This design was run with a modified .lib file in place of the original IHP SG13G2 PDK's. Gate delays, capacitances and power were changed (see the excerpt below), so these are not the results of the original IHP SG13G2. The PDK's .lef, .gds and wire RC files are unchanged.

**src/rtl/keypad_scan.sv**
```systemverilog
// rtl/keypad_scan.sv - 4x4 active-low keypad scanner with debounce and 4-digit hex entry buffer
module keypad_scan #(
   parameter int SCAN_DIV = 16,
   parameter int DEBOUNCE = 1000
) (
   input  logic        clk,
   input  logic        rst,
   input  logic [3:0]  row,
   output logic [3:0]  col,
   output logic        key_valid,
   output logic [3:0]  key_code,
   output logic        enter,
   output logic [15:0] passvalue,
   output logic [2:0]  digit_cnt
);

   localparam int DW = $clog2(SCAN_DIV);
   localparam int CW = $clog2(DEBOUNCE);
   localparam logic [DW-1:0] DIV_LAST = DW'(SCAN_DIV - 1);
   localparam logic [CW-1:0] CNT_LAST = CW'(DEBOUNCE - 1);

   typedef enum logic [1:0] {ST_SCAN, ST_DEBOUNCE, ST_PRESSED, ST_RELEASE} state_t;

   state_t          state, state_n;
   logic [3:0]      row_m, rs;
   logic [1:0]      ci, ci_n;
   logic [1:0]      ri, ri_n;
   logic [1:0]      row_idx;
   logic [DW-1:0]   div_q, div_n;
   logic [CW-1:0]   cnt, cnt_n;
   logic [3:0]      pat, pat_n;
   logic [3:0]      code;
   logic            kv_n, en_n;
   logic [3:0]      kc_n;
   logic [15:0]     pv_n;
   logic [2:0]      dc_n;

   assign col  = ~(4'b0001 << ci);
   assign code = {ri, ci};

   // Lowest-numbered active row wins when several rows are low.
   always_comb begin
      row_idx = 2'd3;
      if (!rs[0])      row_idx = 2'd0;
      else if (!rs[1]) row_idx = 2'd1;
      else if (!rs[2]) row_idx = 2'd2;
   end

   always_comb begin
      state_n = state;
      ci_n    = ci;
      ri_n    = ri;
      div_n   = div_q;
      cnt_n   = cnt;
      pat_n   = pat;
      kv_n    = 1'b0;
      en_n    = 1'b0;
      kc_n    = key_code;
      pv_n    = passvalue;
      dc_n    = digit_cnt;
      case (state)
         ST_SCAN: begin
            if (div_q == DIV_LAST) begin
               div_n = '0;
               if (rs == 4'hF) begin
                  ci_n = ci + 2'd1;
               end else begin
                  pat_n   = rs;
                  ri_n    = row_idx;
                  cnt_n   = '0;
                  state_n = ST_DEBOUNCE;
               end
            end else begin
               div_n = div_q + 1'b1;
            end
         end
         ST_DEBOUNCE: begin
            if (rs == pat) begin
               if (cnt == CNT_LAST) state_n = ST_PRESSED;
               else                 cnt_n   = cnt + 1'b1;
            end else begin
               state_n = ST_SCAN;
               ci_n    = ci + 2'd1;
               div_n   = '0;
            end
         end
         ST_PRESSED: begin
            kv_n    = 1'b1;
            kc_n    = code;
            en_n    = (code == 4'hA);
            state_n = ST_RELEASE;
            cnt_n   = '0;
            if (code <= 4'd9) begin
               if (digit_cnt < 3'd4) begin
                  pv_n = {passvalue[11:0], code};
                  dc_n = digit_cnt + 3'd1;
               end
            end else if (code == 4'hE) begin
               if (digit_cnt != 3'd0) begin
                  pv_n = {4'h0, passvalue[15:4]};
                  dc_n = digit_cnt - 3'd1;
               end
            end else if (code == 4'hF) begin
               pv_n = 16'h0;
               dc_n = 3'd0;
            end
         end
         ST_RELEASE: begin
            // Only an unbroken run of all-high rows counts as a release.
            if (rs == 4'hF) begin
               if (cnt == CNT_LAST) begin
                  state_n = ST_SCAN;
                  ci_n    = ci + 2'd1;
                  div_n   = '0;
               end else begin
                  cnt_n = cnt + 1'b1;
               end
            end else begin
               cnt_n = '0;
            end
         end
         default: state_n = ST_SCAN;
      endcase
   end

   always_ff @(posedge clk or negedge rst) begin
      if (!rst) begin
         row_m     <= 4'hF;
         rs        <= 4'hF;
         state     <= ST_SCAN;
         ci        <= 2'd0;
         ri        <= 2'd0;
         div_q     <= '0;
         cnt       <= '0;
         pat       <= 4'hF;
         key_valid <= 1'b0;
         key_code  <= 4'h0;
         enter     <= 1'b0;
         passvalue <= 16'h0;
         digit_cnt <= 3'd0;
      end else begin
         row_m     <= row;
         rs        <= row_m;
         state     <= state_n;
         ci        <= ci_n;
         ri        <= ri_n;
         div_q     <= div_n;
         cnt       <= cnt_n;
         pat       <= pat_n;
         key_valid <= kv_n;
         key_code  <= kc_n;
         enter     <= en_n;
         passvalue <= pv_n;
         digit_cnt <= dc_n;
      end
   end

endmodule

```
**config.mk**
```make
export PLATFORM = ihp-sg13g2
export DESIGN_NAME = keypad_scan
export DESIGN_NICKNAME = d
export VERILOG_FILES = /design/src/rtl/keypad_scan.sv
export SDC_FILE = /design/constraint.sdc
export NUM_CORES = 1
export LEC_CHECK = 0
export BUFFER_PORTS_ARGS = -buffer_cell sg13g2_buf_4
export CAP_MARGIN = 30
export CORE_MARGIN = 22
export CORE_UTILIZATION = 30
export CTS_CLUSTER_DIAMETER = 50
export CTS_CLUSTER_SIZE = 6
export DETAILED_ROUTE_END_ITERATION = 7
export HOLD_SLACK_MARGIN = 0.03
export LIB_FILES = /design/modified/sg13g2_stdcell_typ_1p20V_25C.lib
export PLACE_DENSITY_LB_ADDON = 0.2
export SLEW_MARGIN = 20
export SYNTH_ARGS = -nofsm -noshare
export SYNTH_HDL_FRONTEND = slang
export SYNTH_SLANG_ARGS = --single-unit
```
**constraint.sdc**
```tcl
create_clock -name clk -period 1.9 [get_ports clk]
set_clock_uncertainty 0.15 [all_clocks]
set_input_delay 0.285 -clock clk [delete_from_list [all_inputs] [get_ports clk]]
set_output_delay 0.285 -clock clk [all_outputs]
set_load 0.05 [all_outputs]
```
**ihp-sg13g2_excerpts/config.mk**
```make
# From ihp-sg13g2/config.mk (excerpt)
# A value set with ?= is a default, which the design's own settings replace.
export DONT_USE_CELLS += \
sg13g2_lgcp_1 \
sg13g2_sighold \
sg13g2_slgcp_1 \
sg13g2_dfrbp_2
export CORE_MARGIN ?= 17.5
export PLACE_DENSITY ?= 0.65
export MIN_ROUTING_LAYER    ?= Metal2
export MAX_ROUTING_LAYER    ?= Metal5
```
**ihp-sg13g2_excerpts/tech.lef**
```lef
# From ihp-sg13g2/lef/sg13g2_tech.lef (excerpt)
LAYER Metal1
  TYPE ROUTING ;
  DIRECTION HORIZONTAL ;
  PITCH 0.42 ;
  WIDTH 0.16 ;
END Metal1
LAYER Metal2
  TYPE ROUTING ;
  DIRECTION VERTICAL ;
  PITCH 0.48 ;
  WIDTH 0.20 ;
END Metal2
LAYER Metal3
  TYPE ROUTING ;
  DIRECTION HORIZONTAL ;
  PITCH 0.42 ;
  WIDTH 0.20 ;
END Metal3
LAYER Metal4
  TYPE ROUTING ;
  DIRECTION VERTICAL ;
  PITCH 0.48 ;
  WIDTH 0.20 ;
END Metal4
LAYER Metal5
  TYPE ROUTING ;
  DIRECTION HORIZONTAL ;
  PITCH 0.42 ;
  WIDTH 0.20 ;
END Metal5
# From ihp-sg13g2/lef/sg13g2_stdcell.lef (excerpt)
SITE CoreSite
  CLASS CORE ;
  SIZE 0.48 BY 3.78 ;
END CoreSite
```
**ihp-sg13g2_excerpts/setRC.tcl**
```tcl
# From ihp-sg13g2/setRC.tcl (excerpt)
# kohm/um and pF/um, for estimates until the routed wires are extracted.
set_layer_rc -layer Metal2 -resistance 2.53519E-03 -capacitance 1.69121E-04
set_layer_rc -layer Metal3 -resistance 1.54329E-03 -capacitance 1.82832E-04
set_layer_rc -layer Metal4 -resistance 6.31424E-04 -capacitance 1.66454E-04
set_layer_rc -layer Metal5 -resistance 6.84051E-04 -capacitance 8.57431E-05
set_wire_rc -signal -resistance 2.07259E-03 -capacitance 1.73072E-04
set_wire_rc -clock -resistance 2.48603E-03 -capacitance 1.44812E-04
```
**ihp-sg13g2_excerpts/modified/cells.lib**
```liberty
/* modified .lib: these are not the original PDK's values */
/* An excerpt, not the whole library; the values are the modified ones that the flow read. It holds,
   for a selection of cell families, the type with the most instances after synthesis of run 1. It
   also covers part of the worst setup path after synthesis of run 1. Some of that path's arcs have
   their delay table, with only the index points near the path's slews and loads. Of an arc's
   conditions, only those that set its delay on the path are kept. Further tables are examples, with
   their first few index points only. Everything else is left out. */
/* /design/modified/sg13g2_stdcell_typ_1p20V_25C.lib (modified) */
library (sg13g2_stdcell_typ_1p20V_25C) {
  delay_model : table_lookup;
  capacitive_load_unit (1,pf);
  leakage_power_unit : "1pW";
  time_unit : "1ns";
  voltage_unit : "1V";
  nom_voltage : 1.2;
  power_lut_template (POWER_7x7ds1) {
    variable_1 : input_transition_time;
    variable_2 : total_output_net_capacitance;
  }
  lu_table_template (TIMING_DELAY_7x7ds1) {
    variable_1 : input_net_transition;
    variable_2 : total_output_net_capacitance;
  }
  power_lut_template (passive_POWER_7x1ds1) {
    variable_1 : input_transition_time;
  }
  cell (sg13g2_a21oi_1) {
    area : 9.072;
    cell_leakage_power : 131.649;
    pin (Y) {
      direction : "output";
      function : "!((A1*A2)+B1)";
    }
    pin (A1) {
      direction : "input";
      capacitance : 0.00346601;
      rise_capacitance : 0.00343381;
      fall_capacitance : 0.00349821;
    }
    pin (A2) {
      direction : "input";
      capacitance : 0.00350691;
      rise_capacitance : 0.00356019;
      fall_capacitance : 0.00345363;
    }
    pin (B1) {
      direction : "input";
      capacitance : 0.00331003;
      rise_capacitance : 0.00339112;
      fall_capacitance : 0.00322896;
    }
  }
  cell (sg13g2_a22oi_1) {
    area : 10.8486;
    pin (Y) {
      direction : "output";
      function : "!((A1*A2)+(B1*B2))";
      timing () {
        related_pin : "B1";
        timing_sense : negative_unate;
        timing_type : combinational;
        when : "(A1 * !A2)";
        cell_fall (TIMING_DELAY_7x7ds1) {
          index_1 ("0.0186, 0.0966");
          index_2 ("0.001, 0.0234");
          values ( \
            "0.0483261, 0.163003", \
            "0.0800409, 0.208823" \
          );
        }
      }
    }
    pin (A1) {
      direction : "input";
      capacitance : 0.00356915;
      rise_capacitance : 0.00354266;
      fall_capacitance : 0.00359565;
    }
    pin (A2) {
      direction : "input";
      capacitance : 0.00356004;
      rise_capacitance : 0.00361912;
      fall_capacitance : 0.00350098;
    }
    pin (B1) {
      direction : "input";
      capacitance : 0.00349355;
      rise_capacitance : 0.00365131;
      fall_capacitance : 0.0033358;
    }
    pin (B2) {
      direction : "input";
      capacitance : 0.0034677;
      rise_capacitance : 0.00354061;
      fall_capacitance : 0.0033948;
    }
  }
  cell (sg13g2_and2_1) {
    area : 9.072;
    cell_leakage_power : 143.114;
    pin (X) {
      direction : "output";
      function : "(A*B)";
      timing () {
        related_pin : "A";
        timing_sense : positive_unate;
        timing_type : combinational;
        cell_rise (TIMING_DELAY_7x7ds1) {
          index_1 ("0.0186, 0.0966");
          index_2 ("0.001, 0.0234");
          values ( \
            "0.0590048, 0.120223", \
            "0.0876536, 0.149738" \
          );
        }
      }
    }
    pin (A) {
      direction : "input";
      capacitance : 0.00294937;
      rise_capacitance : 0.00295147;
      fall_capacitance : 0.00294726;
    }
    pin (B) {
      direction : "input";
      capacitance : 0.0029419;
      rise_capacitance : 0.00300382;
      fall_capacitance : 0.00287998;
    }
  }
  cell (sg13g2_buf_8) {
    area : 23.5872;
    cell_leakage_power : 554.152;
    pin (X) {
      direction : "output";
      function : "A";
      timing () {
        related_pin : "A";
        timing_sense : positive_unate;
        timing_type : combinational;
        cell_rise (TIMING_DELAY_7x7ds1) {
          index_1 ("0.0966, 0.174, 0.3294");
          index_2 ("0.001, 0.1872, 0.312");
          values ( \
            "0.118972, 0.212973, 0.268495", \
            "0.150211, 0.246705, 0.302108", \
            "0.195382, 0.297544, 0.352499" \
          );
        }
      }
    }
    pin (A) {
      direction : "input";
      capacitance : 0.0099363;
      rise_capacitance : 0.0101023;
      fall_capacitance : 0.00977036;
    }
  }
  cell (sg13g2_dfrbpq_1) {
    area : 48.9888;
    cell_leakage_power : 730.038;
    pin (Q) {
      direction : "output";
      function : "IQ";
      timing () {
        related_pin : "CLK";
        timing_sense : non_unate;
        timing_type : rising_edge;
        cell_fall (TIMING_DELAY_7x7ds1) {
          index_1 ("0.0186, 0.0966");
          index_2 ("0.001, 0.0234");
          values ( \
            "0.146571, 0.198662", \
            "0.182299, 0.23451" \
          );
        }
      }
    }
    pin (CLK) {
      direction : "input";
      capacitance : 0.00265889;
      rise_capacitance : 0.00285058;
      fall_capacitance : 0.00243526;
      internal_power () {
        rise_power (passive_POWER_7x1ds1) {
          index_1 ("0.0186, 0.0966");
          values ( \
            "0.01889, 0.0182295" \
          );
        }
      }
    }
    pin (D) {
      direction : "input";
      capacitance : 0.00136284;
      rise_capacitance : 0.00135315;
      fall_capacitance : 0.00137253;
    }
    pin (RESET_B) {
      direction : "input";
      capacitance : 0.00488319;
      rise_capacitance : 0.00489273;
      fall_capacitance : 0.00487524;
    }
    ff (IQ,IQN) {
      clear : "RESET_B'";
      clocked_on : "CLK";
      next_state : "D";
    }
  }
  cell (sg13g2_inv_1) {
    area : 5.4432;
    cell_leakage_power : 44.1022;
    pin (Y) {
      direction : "output";
      function : "!(A)";
      timing () {
        related_pin : "A";
        timing_sense : negative_unate;
        timing_type : combinational;
        cell_rise (TIMING_DELAY_7x7ds1) {
          index_1 ("0.0186, 0.0966, 0.174");
          index_2 ("0.001, 0.0234, 0.039");
          values ( \
            "0.013984, 0.0577299, 0.0871332", \
            "0.0270867, 0.0866177, 0.117193", \
            "0.0336323, 0.1095, 0.143641" \
          );
        }
      }
    }
    pin (A) {
      direction : "input";
      capacitance : 0.00278143;
      rise_capacitance : 0.00283162;
      fall_capacitance : 0.00273124;
    }
  }
  cell (sg13g2_mux2_1) {
    area : 18.144;
    cell_leakage_power : 362.118;
    pin (X) {
      direction : "output";
      function : "(!S*A0)+(S*A1)";
      timing () {
        related_pin : "A0";
        timing_sense : positive_unate;
        timing_type : combinational;
        cell_rise (TIMING_DELAY_7x7ds1) {
          index_1 ("0.0186, 0.0966");
          index_2 ("0.001, 0.0234, 0.039");
          values ( \
            "0.074652, 0.141382, 0.183326", \
            "0.108209, 0.175254, 0.217289" \
          );
        }
      }
      internal_power () {
        related_pin : "S";
        rise_power (POWER_7x7ds1) {
          index_1 ("0.0186, 0.0966");
          index_2 ("0.001, 0.0234");
          values ( \
            "0.0131613, 0.0137132", \
            "0.0130289, 0.0135528" \
          );
        }
      }
    }
    pin (A0) {
      direction : "input";
      capacitance : 0.00319763;
      rise_capacitance : 0.00324646;
      fall_capacitance : 0.00314879;
    }
    pin (A1) {
      direction : "input";
      capacitance : 0.0033173;
      rise_capacitance : 0.00336594;
      fall_capacitance : 0.00326867;
    }
    pin (S) {
      direction : "input";
      capacitance : 0.00580786;
      rise_capacitance : 0.00586108;
      fall_capacitance : 0.00575463;
    }
  }
  cell (sg13g2_nand3_1) {
    area : 9.072;
    cell_leakage_power : 129.034;
    pin (Y) {
      direction : "output";
      function : "!(A*B*C)";
      timing () {
        related_pin : "C";
        timing_sense : negative_unate;
        timing_type : combinational;
        cell_fall (TIMING_DELAY_7x7ds1) {
          index_1 ("0.0186, 0.0966");
          index_2 ("0.001, 0.0234");
          values ( \
            "0.0668668, 0.22524", \
            "0.0969847, 0.261803" \
          );
        }
      }
    }
    pin (A) {
      direction : "input";
      capacitance : 0.00342693;
      rise_capacitance : 0.00346973;
      fall_capacitance : 0.00338412;
    }
    pin (B) {
      direction : "input";
      capacitance : 0.00358129;
      rise_capacitance : 0.00370674;
      fall_capacitance : 0.00345584;
    }
    pin (C) {
      direction : "input";
      capacitance : 0.00354521;
      rise_capacitance : 0.0036893;
      fall_capacitance : 0.00340113;
    }
  }
  cell (sg13g2_nor2_1) {
    area : 7.2576;
    cell_leakage_power : 61.3634;
    pin (Y) {
      direction : "output";
      function : "!(A+B)";
    }
    pin (A) {
      direction : "input";
      capacitance : 0.00252376;
      rise_capacitance : 0.00250011;
      fall_capacitance : 0.00254742;
    }
    pin (B) {
      direction : "input";
      capacitance : 0.00242282;
      rise_capacitance : 0.002484;
      fall_capacitance : 0.00236163;
    }
  }
  cell (sg13g2_nor3_2) {
    area : 16.3296;
    pin (Y) {
      direction : "output";
      function : "!(A+B+C)";
      timing () {
        related_pin : "B";
        timing_sense : negative_unate;
        timing_type : combinational;
        cell_rise (TIMING_DELAY_7x7ds1) {
          index_1 ("0.0186, 0.0966, 0.174, 0.3294");
          index_2 ("0.001, 0.0468");
          values ( \
            "0.0569338, 0.237068", \
            "0.0785344, 0.262669", \
            "0.0913484, 0.285714", \
            "0.107199, 0.329715" \
          );
        }
      }
    }
    pin (A) {
      direction : "input";
      capacitance : 0.00478054;
      rise_capacitance : 0.00472595;
      fall_capacitance : 0.00483514;
    }
    pin (B) {
      direction : "input";
      capacitance : 0.00477399;
      rise_capacitance : 0.00477262;
      fall_capacitance : 0.00477536;
    }
    pin (C) {
      direction : "input";
      capacitance : 0.00462464;
      rise_capacitance : 0.00476681;
      fall_capacitance : 0.00448245;
    }
  }
  cell (sg13g2_o21ai_1) {
    area : 9.072;
    cell_leakage_power : 164.632;
    pin (Y) {
      direction : "output";
      function : "!((A1+A2)*B1)";
      timing () {
        related_pin : "A2";
        timing_sense : negative_unate;
        timing_type : combinational;
        cell_rise (TIMING_DELAY_7x7ds1) {
          index_1 ("0.0186, 0.0966, 0.174");
          index_2 ("0.001, 0.0234");
          values ( \
            "0.0538051, 0.199055", \
            "0.0808656, 0.231833", \
            "0.0998586, 0.263851" \
          );
        }
      }
      timing () {
        related_pin : "B1";
        timing_sense : negative_unate;
        timing_type : combinational;
        when : "(!A1 * A2)";
        cell_rise (TIMING_DELAY_7x7ds1) {
          index_1 ("0.0186, 0.0966, 0.174, 0.3294");
          index_2 ("0.001, 0.0234");
          values ( \
            "0.0241144, 0.095554", \
            "0.0459926, 0.135476", \
            "0.0575113, 0.168774", \
            "0.0738365, 0.22225" \
          );
        }
      }
      internal_power () {
        related_pin : "B1";
        rise_power (POWER_7x7ds1) {
          index_1 ("0.0186, 0.0966");
          index_2 ("0.001, 0.0234, 0.039");
          values ( \
            "0.00319336, 0.00416174, 0.00414737", \
            "0.00290417, 0.00371669, 0.00379017" \
          );
        }
      }
    }
    pin (A1) {
      direction : "input";
      capacitance : 0.00370871;
      rise_capacitance : 0.0038106;
      fall_capacitance : 0.00360681;
    }
    pin (A2) {
      direction : "input";
      capacitance : 0.00367466;
      rise_capacitance : 0.00388029;
      fall_capacitance : 0.00346903;
    }
    pin (B1) {
      direction : "input";
      capacitance : 0.00353059;
      rise_capacitance : 0.00362958;
      fall_capacitance : 0.0034316;
    }
  }
  cell (sg13g2_or3_1) {
    area : 12.7008;
    cell_leakage_power : 147.527;
    pin (X) {
      direction : "output";
      function : "(A+B+C)";
      timing () {
        related_pin : "A";
        timing_sense : positive_unate;
        timing_type : combinational;
        cell_rise (TIMING_DELAY_7x7ds1) {
          index_1 ("0.0186, 0.0966");
          index_2 ("0.001, 0.0234");
          values ( \
            "0.0794044, 0.162602", \
            "0.129694, 0.213377" \
          );
        }
      }
    }
    pin (A) {
      direction : "input";
      capacitance : 0.00306119;
      rise_capacitance : 0.00307368;
      fall_capacitance : 0.00304872;
    }
    pin (B) {
      direction : "input";
      capacitance : 0.0029826;
      rise_capacitance : 0.00302597;
      fall_capacitance : 0.00293924;
    }
    pin (C) {
      direction : "input";
      capacitance : 0.00283563;
      rise_capacitance : 0.00294928;
      fall_capacitance : 0.002722;
    }
  }
  cell (sg13g2_xnor2_1) {
    area : 14.5152;
    cell_leakage_power : 260.988;
    pin (Y) {
      direction : "output";
      function : "!(A^B)";
      timing () {
        related_pin : "A";
        timing_sense : non_unate;
        timing_type : combinational;
        cell_rise (TIMING_DELAY_7x7ds1) {
          index_1 ("0.0186, 0.0966, 0.174");
          index_2 ("0.001, 0.0234");
          values ( \
            "0.0549401, 0.188279", \
            "0.0827572, 0.220769", \
            "0.100038, 0.248831" \
          );
        }
      }
    }
    pin (A) {
      direction : "input";
      capacitance : 0.00607153;
      rise_capacitance : 0.00610738;
      fall_capacitance : 0.00603569;
    }
    pin (B) {
      direction : "input";
      capacitance : 0.00549537;
      rise_capacitance : 0.00551838;
      fall_capacitance : 0.00547237;
    }
  }
}
```
# results with the modified .lib
# After elaboration in Yosys (flattened, before gate mapping)
# Cells that the tools add are included.
[word_totals] ff_bits=57 latchBits=0 ramBits=0 mem_bits_ro=0 out_inout_bits=29 wordCells=92 mem_count=0
[classes] addsub=5 mul=0 div=0 magnitude_cmp=2 eq_ne=20 shift=1 muxes=39 bitwise_logic=2 reduce_logical=10
[op_table] operator="$mux W16" count=5
[op_table] operator="$mux W10" count=5
[op_table] operator="$pmux W10 S4" count=1
[op_table] operator="$mux W2" count=13
[op_table] operator="$eq A4 B4 Y1 const B" count=5
[op_table] operator="$mux W4" count=4
[op_table] operator="$mux W3" count=5
[op_table] operator="$ne A2 B2 Y1 const B" count=7
[op_table] operator="$pmux W4 S3" count=1
[op_table] operator="$add A10 B1 Y10 const B" count=1
[op_table] operator="$eq A10 B10 Y1 const B" count=1
[op_table] operator="$reduce_bool A3 Y1" count=3
[op_table] operator="$pmux W2 S4" count=1
[op_table] operator="$reduce_and A4 Y1" count=2
[op_table] operator="$pmux W2 S3" count=1
[op_table] operator="$reduce_and A3 Y1" count=2
[op_table] operator="$reduce_and A6 Y1" count=1
[op_table] operator="$reduce_and A5 Y1" count=1
[op_table] operator="$add A4 B1 Y4 const B" count=1
[op_table] operator="$eq A2 B2 Y1 const B" count=2
[op_table] operator="$eq A4 B4 Y1" count=1
[op_table] operator="$le A4 B4 Y1 const B" count=1
[op_table] operator="$not A4 Y4" count=1
[op_table] operator="$shl A1 B2 Y4 const A" count=1
[op_table] operator="other kinds (11)" count=13

# Logic depth before layout (Yosys ltp)
# Gate-level depths: netlist of run 1.
[depth] ltp_word=4 mapped_depth=8 mapped_depth_nobuf=5

# Worst setup path after synthesis of run 1
# No wires, ideal clock.
[synth_path] path_type="register to register" startpoint="register ci[1]" endpoint="register passvalue[15]" setup_time_ns=0.119 t_arrival_ns=1.206 slack_ns=0.425 stages_incl_launch_ff=9 synth_period_minus_slack_ns=1.475 path_cell_list="dfrbpq_1 > buf_8 > o21ai_1 > buf_4 > a22oi_1 > nor3_2 > buf_8 > nand3_1 > o21ai_1"
[synth_via] elab_chain_len=3 word_cells_on_any_way=9
[synth_rtl] element="from (decl)" line="26" text="logic [1:0] ci, ci_n;"
[synth_rtl] element="from (signal assigned)" line="145" text="ci <= ci_n;"
[synth_rtl] element="$le A4 B4 Y1, or another cell as far along" line="93" text="if (code <= 4'd9) begin"
[synth_rtl] element="$ne A3 B2 Y1 (no source line), or another cell as far along"
[synth_rtl] element="$reduce_and A4 Y1 (no source line) / $mux W16 (equally long branches)"
[synth_rtl] element="to (signal assigned)" line="153" text="passvalue <= pv_n;"
[synth_rtl] element="to (decl)" line="13" text="output logic [15:0] passvalue,"
# Parallel ways exist; a longest one is shown, timed or not.
# A chain may end at the register's enable or synchronous reset.

# Worst setup path after layout of run 1
[layout_path] startpoint="register ci[1]" endpoint="output port col[1]"
[layout_via] elab_chain_len=2
[layout_rtl] element="$shl A1 B2 Y4" line="38" text="assign col = ~(4'b0001 << ci);"
[layout_rtl] element="$not A4 Y4" line="38"
[layout_rtl] element="to (decl)" line="9" text="output logic [3:0] col,"
# Every way passes these cells.

# The excerpt's cells in the synthesized netlist of run 1
[synth_cells_by_type] cell_type="dfrbpq_1" count=57 area_um2=2792.4
[synth_cells_by_type] cell_type="o21ai_1" count=30 area_um2=272.2
[synth_cells_by_type] cell_type="inv_1" count=25 area_um2=136.1
[synth_cells_by_type] cell_type="nor2_1" count=24 area_um2=174.2
[synth_cells_by_type] cell_type="a21oi_1" count=20 area_um2=181.4
[synth_cells_by_type] cell_type="a22oi_1" count=15 area_um2=162.7
[synth_cells_by_type] cell_type="nand3_1" count=14 area_um2=127.0
[synth_cells_by_type] cell_type="mux2_1" count=12 area_um2=217.7
[synth_cells_by_type] cell_type="and2_1" count=8 area_um2=72.6
[synth_cells_by_type] cell_type="xnor2_1" count=6 area_um2=87.1
[synth_cells_by_type] cell_type="buf_8" count=5 area_um2=117.9
[synth_cells_by_type] cell_type="or3_1" count=3 area_um2=38.1
[synth_cells_by_type] cell_type="nor3_2" count=1 area_um2=16.3
[synth_cells_by_type] cell_type="other types (17)" count=66 area_um2=684.0
[synth_cells_by_type] cell_type="all cells" count=286 area_um2=5079.8

# Worst setup path after synthesis of run 1, arc by arc
# No wires, ideal clock.
[synth_launch] path_type="register to register" launch_clk_at_ns=0.0000
[synth_arcs] cell_type="dfrbpq_1" pins="CLK to Q" edge_in_out="rise to fall" input_transition_ns=0.0000 fanout=1 output_load_pF=0.0098 arc_delay_ns=0.1584
[synth_arcs] cell_type="buf_8" pins="A to X" edge_in_out="fall to fall" input_transition_ns=0.0377 fanout=10 output_load_pF=0.0330 arc_delay_ns=0.1060
[synth_arcs] cell_type="o21ai_1" pins="A2 to Y" edge_in_out="fall to rise" input_transition_ns=0.0362 fanout=1 output_load_pF=0.0045 arc_delay_ns=0.0826
[synth_arcs] cell_type="buf_4" pins="A to X" edge_in_out="rise to rise" input_transition_ns=0.0787 fanout=8 output_load_pF=0.0340 arc_delay_ns=0.1655
[synth_arcs] cell_type="a22oi_1" pins="B1 to Y" edge_in_out="rise to fall" input_transition_ns=0.0665 fanout=3 output_load_pF=0.0097 arc_delay_ns=0.1156
[synth_arcs] cell_type="nor3_2" pins="B to Y" edge_in_out="fall to rise" input_transition_ns=0.1103 fanout=6 output_load_pF=0.0414 arc_delay_ns=0.2447
[synth_arcs] cell_type="buf_8" pins="A to X" edge_in_out="rise to rise" input_transition_ns=0.2557 fanout=10 output_load_pF=0.0285 arc_delay_ns=0.1886
[synth_arcs] cell_type="nand3_1" pins="C to Y" edge_in_out="rise to fall" input_transition_ns=0.0488 fanout=1 output_load_pF=0.0034 arc_delay_ns=0.0960
[synth_arcs] cell_type="o21ai_1" pins="B1 to Y" edge_in_out="fall to rise" input_transition_ns=0.1037 fanout=1 output_load_pF=0.0014 arc_delay_ns=0.0485
[synth_path_end] t_arrival_ns=1.2060 required_ns=1.6310 slack_ns=0.4250

# results with the modified .lib
==> results of run 1 <==
metal layers:
layer | up-vias | track usage (%) | routed length [um]
Metal4 | 0 | 0 | 111
Metal5 | - | 0 | 0
Metal3 | 16 | 6.74 | 3980
Metal2 | 975 | 10.4 | 4680
Metal1 | 1201 | - | -
cell usage after synthesis (2+ instances only):
cell type / n / area, sq um
dfrbpq_1: 57 / 2790
o21ai_1: 30 / 272
inv_1: 25 / 136
nor2_1: 24 / 174
a21oi_1: 20 / 181
a22oi_1: 15 / 163
nand3_1: 14 / 127
mux2_1: 12 / 218
nand2_1: 12 / 87.1
a21o_1: 8 / 102
and2_1: 8 / 72.6
nand4_1: 8 / 87.1
nand2b_1: 6 / 54.4
xnor2_1: 6 / 87.1
buf_8: 5 / 118
nor2b_1: 5 / 45.4
nor3_1: 5 / 45.4
buf_2: 3 / 27.2
nand3b_1: 3 / 38.1
nor4_1: 3 / 32.7
or2_1: 3 / 27.2
or3_1: 3 / 38.1
a221oi_1: 2 / 29.0
and4_1: 2 / 29.0
buf_1: 2 / 14.5
worst max-delay path, cell delays in order, from the launching register on:
cell and delay (ns):
dfrbpq_1 0.24, buf_1 0.20, nand2b_1 0.13, buf_4 0.18
power breakdown:
part / switching, uW / internal, uW
combinational: 288 / 314
clock: 368 / 924
sequential: 99.8 / 3090
cell families (layout without fill, tap and decap cells):
| family | Yosys count | count (layout) | share of synthesized area [%] |
|---|---|---|---|
| AOI/OAI and AO/OA | 75 | 75 | 14.7 |
| muxes | 12 | 12 | 4.29 |
| and+or+nand+nor | 99 | 99 | 17.9 |
| xor gates and xnor gates | 7 | 7 | 2.00 |
| DFF | 57 | 57 | 55.0 |
| buffers and inverters | 36 | 114 | 6.11 |
layout make-up:
class	count	area [sq um]	area share, %
Sequential cell	57	2790	45.7
Clock inverter	7	38.1	0.623
Timing Repair Buffer	65	777	12.7
Inverter	25	136	2.23
Multi-Input combinational cell	193	1980	32.4
Clock buffer	17	392	6.41
sequential cells by signal (all words and copies together), names as in the netlist:
register / count
row_m: 4
cnt: 10
enter: 1
passvalue: 16
key_valid: 1
digit_cnt: 3
ci: 2
div_q: 4
rs: 4
key_code: 4
ri: 2
pat: 4
state: 2
placed cells by master (no fill, tap or decap), drive strengths merged:
cell type / count
and4: 2
nor4: 4
dfrbpq: 57
or2: 3
o21ai: 30
nor2: 24
a221oi: 2
a22oi: 15
a21o: 8
nand3b: 3
dlygate4sd3: 5
nand4: 8
nand3: 14
inv: 32
and2: 8
buf: 77
nor3: 6
nand2b: 6
nor2b: 5
xnor2: 6
nand2: 12
or4: 1
or3: 3
a21oi: 20
xor2: 1
mux2: 12
through the flow:
step / util (%) / instances / total power, uW / hold WS [ns] / instance area (sq um)
final: 36.7 / 364 / 5080 / 0.0346 / 6110
after global routing: 36.7 / 364 / 5240 / 0.0381 / 6110
after CTS: 36.7 / 364 / 5120 / 0.0364 / 6110
after detailed placement: 33.6 / 335 / 3830 / 0.0246 / 5600
after global placement: 33.6 / 335 / 3820 / 0.0242 / 5600
after floorplan: - / 286 / 3680 / 0.0240 / 5080
how the worst min path moves through the flow:
stage / start / end / cells after the start
floorplan: row_m[0] / rs[0] / 0
global placement: row_m[3] / rs[3] / 0
detailed placement: row_m[3] / rs[3] / 0
CTS: row_m[1] / rs[1] / 0
global route: row_m[0] / rs[0] / 0
finish: row_m[3] / rs[3] / 0
==> impl_metrics.tcl, run 1 <==
set metrics [dict create \
    status "finished with violations" \
    violations "max-fanout violations" \
    critPathRequiredTime_ns 1.46 \
    cts_buffer_depth 2 \
    track_usage_pct 4.18 \
    synth_area_sq_mm 0.00508 \
    ant_nets 0 \
    gr-total-overflow 0 \
    rows 34 \
    post-route-period-util_pct 86.3 \
    first_global_vias 2316 \
    rsz0062_at_grt "no" \
    dieArea_sq_mm 0.0303 \
    remaining_drc_errors 0 \
    dp_hpwl_um 6640 \
    syn_nets 292 \
    yosys_register_bits 57 \
    hold_path.class "reg2reg" \
    vias 2192 \
    ir_worst_vdd_uv 6680 \
    reg2regPathDepth 5 \
    cp.arrival_ns 1.21 \
    total_leakage_power_uw 0.614 \
    wl_per_cell_um 24.1 \
    antenna_found_initial 0 \
    cp-startpoint "ci[1]" \
    die_h_um 174 \
    worst_setup_path_start_kind "flop" \
    max_freq_mhz 610 \
    routed_wl_um 8770 \
    cp-end-kind "output port" \
    slew_viol_final 0 \
    io_buffer_count 34 \
    gp_congestion 0.506 \
    hold_buffers 5 \
    htreeDepth 4 \
    tritoncts "done" \
    coreArea_sq_mm 0.0167 \
    setup_tns_ns 0 \
    yosysSeqAreaShare_pct 55.0 \
    nets 365 \
    first_iter_violations 60 \
    dr.pass1.iters 4 \
    routed_via_density 6.02 \
    initial_core_util_pct 30.5 \
    r2r_slack_ns 0.29 \
    hold_viol_final 0 \
    post_cts_resized 0 \
    tightest_slew_ns 0.375 \
    cts_root_buf "buf_4" \
    cts_buffers 17 \
    yosysWarnings 1 \
    finalCriticalPeriod_ns 1.64 \
    taps 0 \
    clkTransAtPathRegs_ns 0.05 \
    grt_max_degree 17 \
    synth_cells 286 \
    avgSynthCellArea_sq_um 17.8 \
    grt_pass1_wl_um 14600 \
    area_growth_pct 20.3 \
    timing.final.ws_setup_ns 0.260 \
    drive_gt1_share_pct 15.7 \
    nFillCells 1055 \
    p_per_area_mw_per_mm2 832 \
    cp_max_fo 7 \
    cts_setup_buffers 0 \
    maxCapViolations 0 \
    cts.sinks 57 \
    worstSetupPathType "reg2out" \
    regToRegEndpoint "cnt[5]" \
    fp.dieW_um 174 \
    drv_fanout 1 \
    relSlewSlack_pct 85.0 \
    clock_latency_ns 0.46 \
    setup_violations 0 \
    num_io_pins 35 \
    post-place-ws_ns 0.286 \
    diodes 0 \
    synth_cell_types 30 \
    synth-main-ff-cell "dfrbpq_1" \
    worstSetupEndpoint "col[1]" \
    reg2reg_from "rs[1]" \
]
No activity file was read; power rests on OpenSTA's default activity.
==> run 2, diff against run 1 <==
--- a/config.mk
+++ b/config.mk
@@ -15,6 +15,7 @@
 export HOLD_SLACK_MARGIN = 0.03
 export LIB_FILES = /design/modified/sg13g2_stdcell_typ_1p20V_25C.lib
 export PLACE_DENSITY_LB_ADDON = 0.2
+export SETUP_SLACK_MARGIN = 0.4
 export SLEW_MARGIN = 20
 export SYNTH_ARGS = -nofsm -noshare
 export SYNTH_HDL_FRONTEND = slang
# results with the modified .lib
==> impl_metrics.tcl, run 2 (synthesis gave the netlist of run 1 again) <==
set metrics [dict create \
    dr.pass1.iters 4 \
    busiest_layer "Metal2" \
    ant_nets 0 \
    fp.dieW_um 174 \
    routed_wl_um 9190 \
    regMostFlops "passvalue" \
    hold_path_startpoint "row_m[3]" \
    drv_fanout 1 \
    ir_worst_vdd_uv 6670 \
    max_freq_mhz 643 \
    route.metal3.wl_um 4090 \
    cp.arrival_ns 1.75 \
    first_iter_violations 58 \
    gr-total-overflow 0 \
    cts_buffers 17 \
    cp_max_fo 5 \
    violations "max-fanout violations" \
    htreeDepth 4 \
    cp-end-kind "flop" \
    nets 395 \
    dieArea_sq_mm 0.0303 \
    cp_slowest_stage_delay_ns 0.30 \
    rows 34 \
    maxCapViolations 0 \
    metal4_length_um 97 \
    p_per_area_mw_per_mm2 812 \
    hold_path.class "reg2reg" \
    setup_violations 0 \
    finalCriticalPeriod_ns 1.55 \
    die_h_um 174 \
    final_cell_mix "dfrbpq_1 (49), buf_1 (42), buf_4 (35)" \
    worstSetupPathType "reg2reg" \
    reg_top3 "passvalue x16, cnt x10" \
    cts.sinks 57 \
    relSlewSlack_pct 85.0 \
    grt_use_metal2_pct 10.7 \
    clock_latency_ns 0.46 \
    tritoncts "done" \
    critPathTopFamily "simple AND/OR/NAND/NOR gates" \
    first_global_vias 2359 \
    tightest_slew_ns 0.375 \
    routed_via_density 5.91 \
    min_to "rs[3]" \
    hold_depth 0 \
    crit_path_cell_trace "nand4_1 > nand2b_2 > a221oi_1 > buf_1 > xnor2_1 > nor2_1" \
    area_growth_pct 27.7 \
    gp_congestion 0.506 \
    remaining_drc_errors 0 \
    cp-startpoint "div_q[0]" \
    total_leakage_power_uw 0.600 \
    io_buffer_count 34 \
    slew_viol_final 0 \
    track_usage_pct 4.24 \
    vias 2329 \
    setup_tns_ns 0 \
    clkTransAtPathRegs_ns 0.04 \
    wl_metal2_um 5010 \
    hold_viol_final 0 \
    status "finished with violations" \
    mostFrequentLayoutCell "dfrbpq_1" \
    grt_pass1_wl_um 14800 \
    critPathBufInv 1 \
    largest_reg_flops 16 \
    reg2regPathDepth 6 \
    post-route-period-util_pct 81.8 \
    worst_setup_path_start_kind "flop" \
    grt_use_metal4_pct 0 \
    finish.utilization_pct 38.9 \
    grt_max_degree 17 \
    coreArea_sq_mm 0.0167 \
    rsz0062_at_grt "yes" \
    regToRegEndpoint "cnt[4]" \
    metal3_usage_pct 6.74 \
    antenna_found_initial 0 \
    taps 0 \
    critPathRequiredTime_ns 2.10 \
    r2r_slack_ns 0.35 \
    cts_buffer_depth 2 \
    num_io_pins 35 \
    cts_root_buf "buf_4" \
    diodes 0 \
    worst_path_max_delay_cell "a221oi_1" \
    reg2reg_from "div_q[0]" \
    initial_core_util_pct 30.5 \
    dp_hpwl_um 6640 \
    drive_gt1_share_pct 20.6 \
    wl_per_cell_um 23.3 \
]
-- run 2: changes by cell type in the layout (fill, tap and decap cells not counted), moves of 2 or more --
| cell | delta |
|---|---|
| buf_2 | +4 |
| nand2_2 | +2 |
| nand2b_2 | +3 |
| dfrbpq_1 | -8 |
| buf_8 | +7 |
| nand2b_1 | -3 |
| buf_1 | +20 |
| nand2_1 | -2 |
| dfrbpq_2 | +8 |
-- run 2: final cells by class --
cell class	instances	area (sq um)
Fill cell	1040	10200
Sequential cell	57	2810
Multi-Input combinational cell	193	2000
Timing Repair Buffer	95	1110
Clock buffer	17	392
Inverter	25	136
Clock inverter	7	38.1
-- run 2: how the worst max path moves through the flow --
| stage | end | cells after the start | slack, ns |
|---|---|---|---|
| floorplan | passvalue[15] | 8 | 0.43 |
| global placement | cnt[5] | 5 | 0.31 |
| detailed placement | cnt[5] | 5 | 0.29 |
| CTS | col[1] | 3 | 0.37 |
| global route | cnt[4] | 6 | 0.24 |
| finish | cnt[4] | 6 | 0.35 |
-- run 2: metal layers --
metal	share of wire, %	vias to the layer above
Metal1	-	1262
Metal3	44	25
Metal4	1.1	0
Metal5	0	-
Metal2	54	1042
-- run 2: worst register-to-register path, stage delays in order (launching register included) --
cell and delay (ns):
dfrbpq_2 0.20, nand4_1 0.24, nand2b_2 0.23, a221oi_1 0.30, buf_1 0.18, xnor2_1 0.10
nor2_1 0.04
-- run 2: stage by stage --
stage	setup slack [ns]	power (uW)	std cells	area [sq um]	hold slack, ns
floorplan	0.425	3680	286	5080	0.0240
global placement	0.306	3820	335	5600	0.0242
detailed placement	0.286	3830	335	5600	0.0246
CTS	0.372	5240	373	6250	0.0364
global route	0.239	5420	394	6490	0.0381
finish	0.345	5270	394	6490	0.0342
-- run 2: report_power, final --
| group | switching, uW | internal [uW] | total (uW) |
|---|---|---|---|
| clock network | 369 | 924 | 1290 |
| registers | 92.5 | 3110 | 3200 |
| logic | 328 | 440 | 768 |
| total | 789 | 4480 | 5270 |
-- run 2: timing repair --
item	CTS	global route
hold buffers	5	0
setup buffers	9	21
gates cloned	0	0
pin swaps	6	21
setup endpoints to repair	25	39
endpoints found under the hold margin	9	0
gates resized for setup	14	17
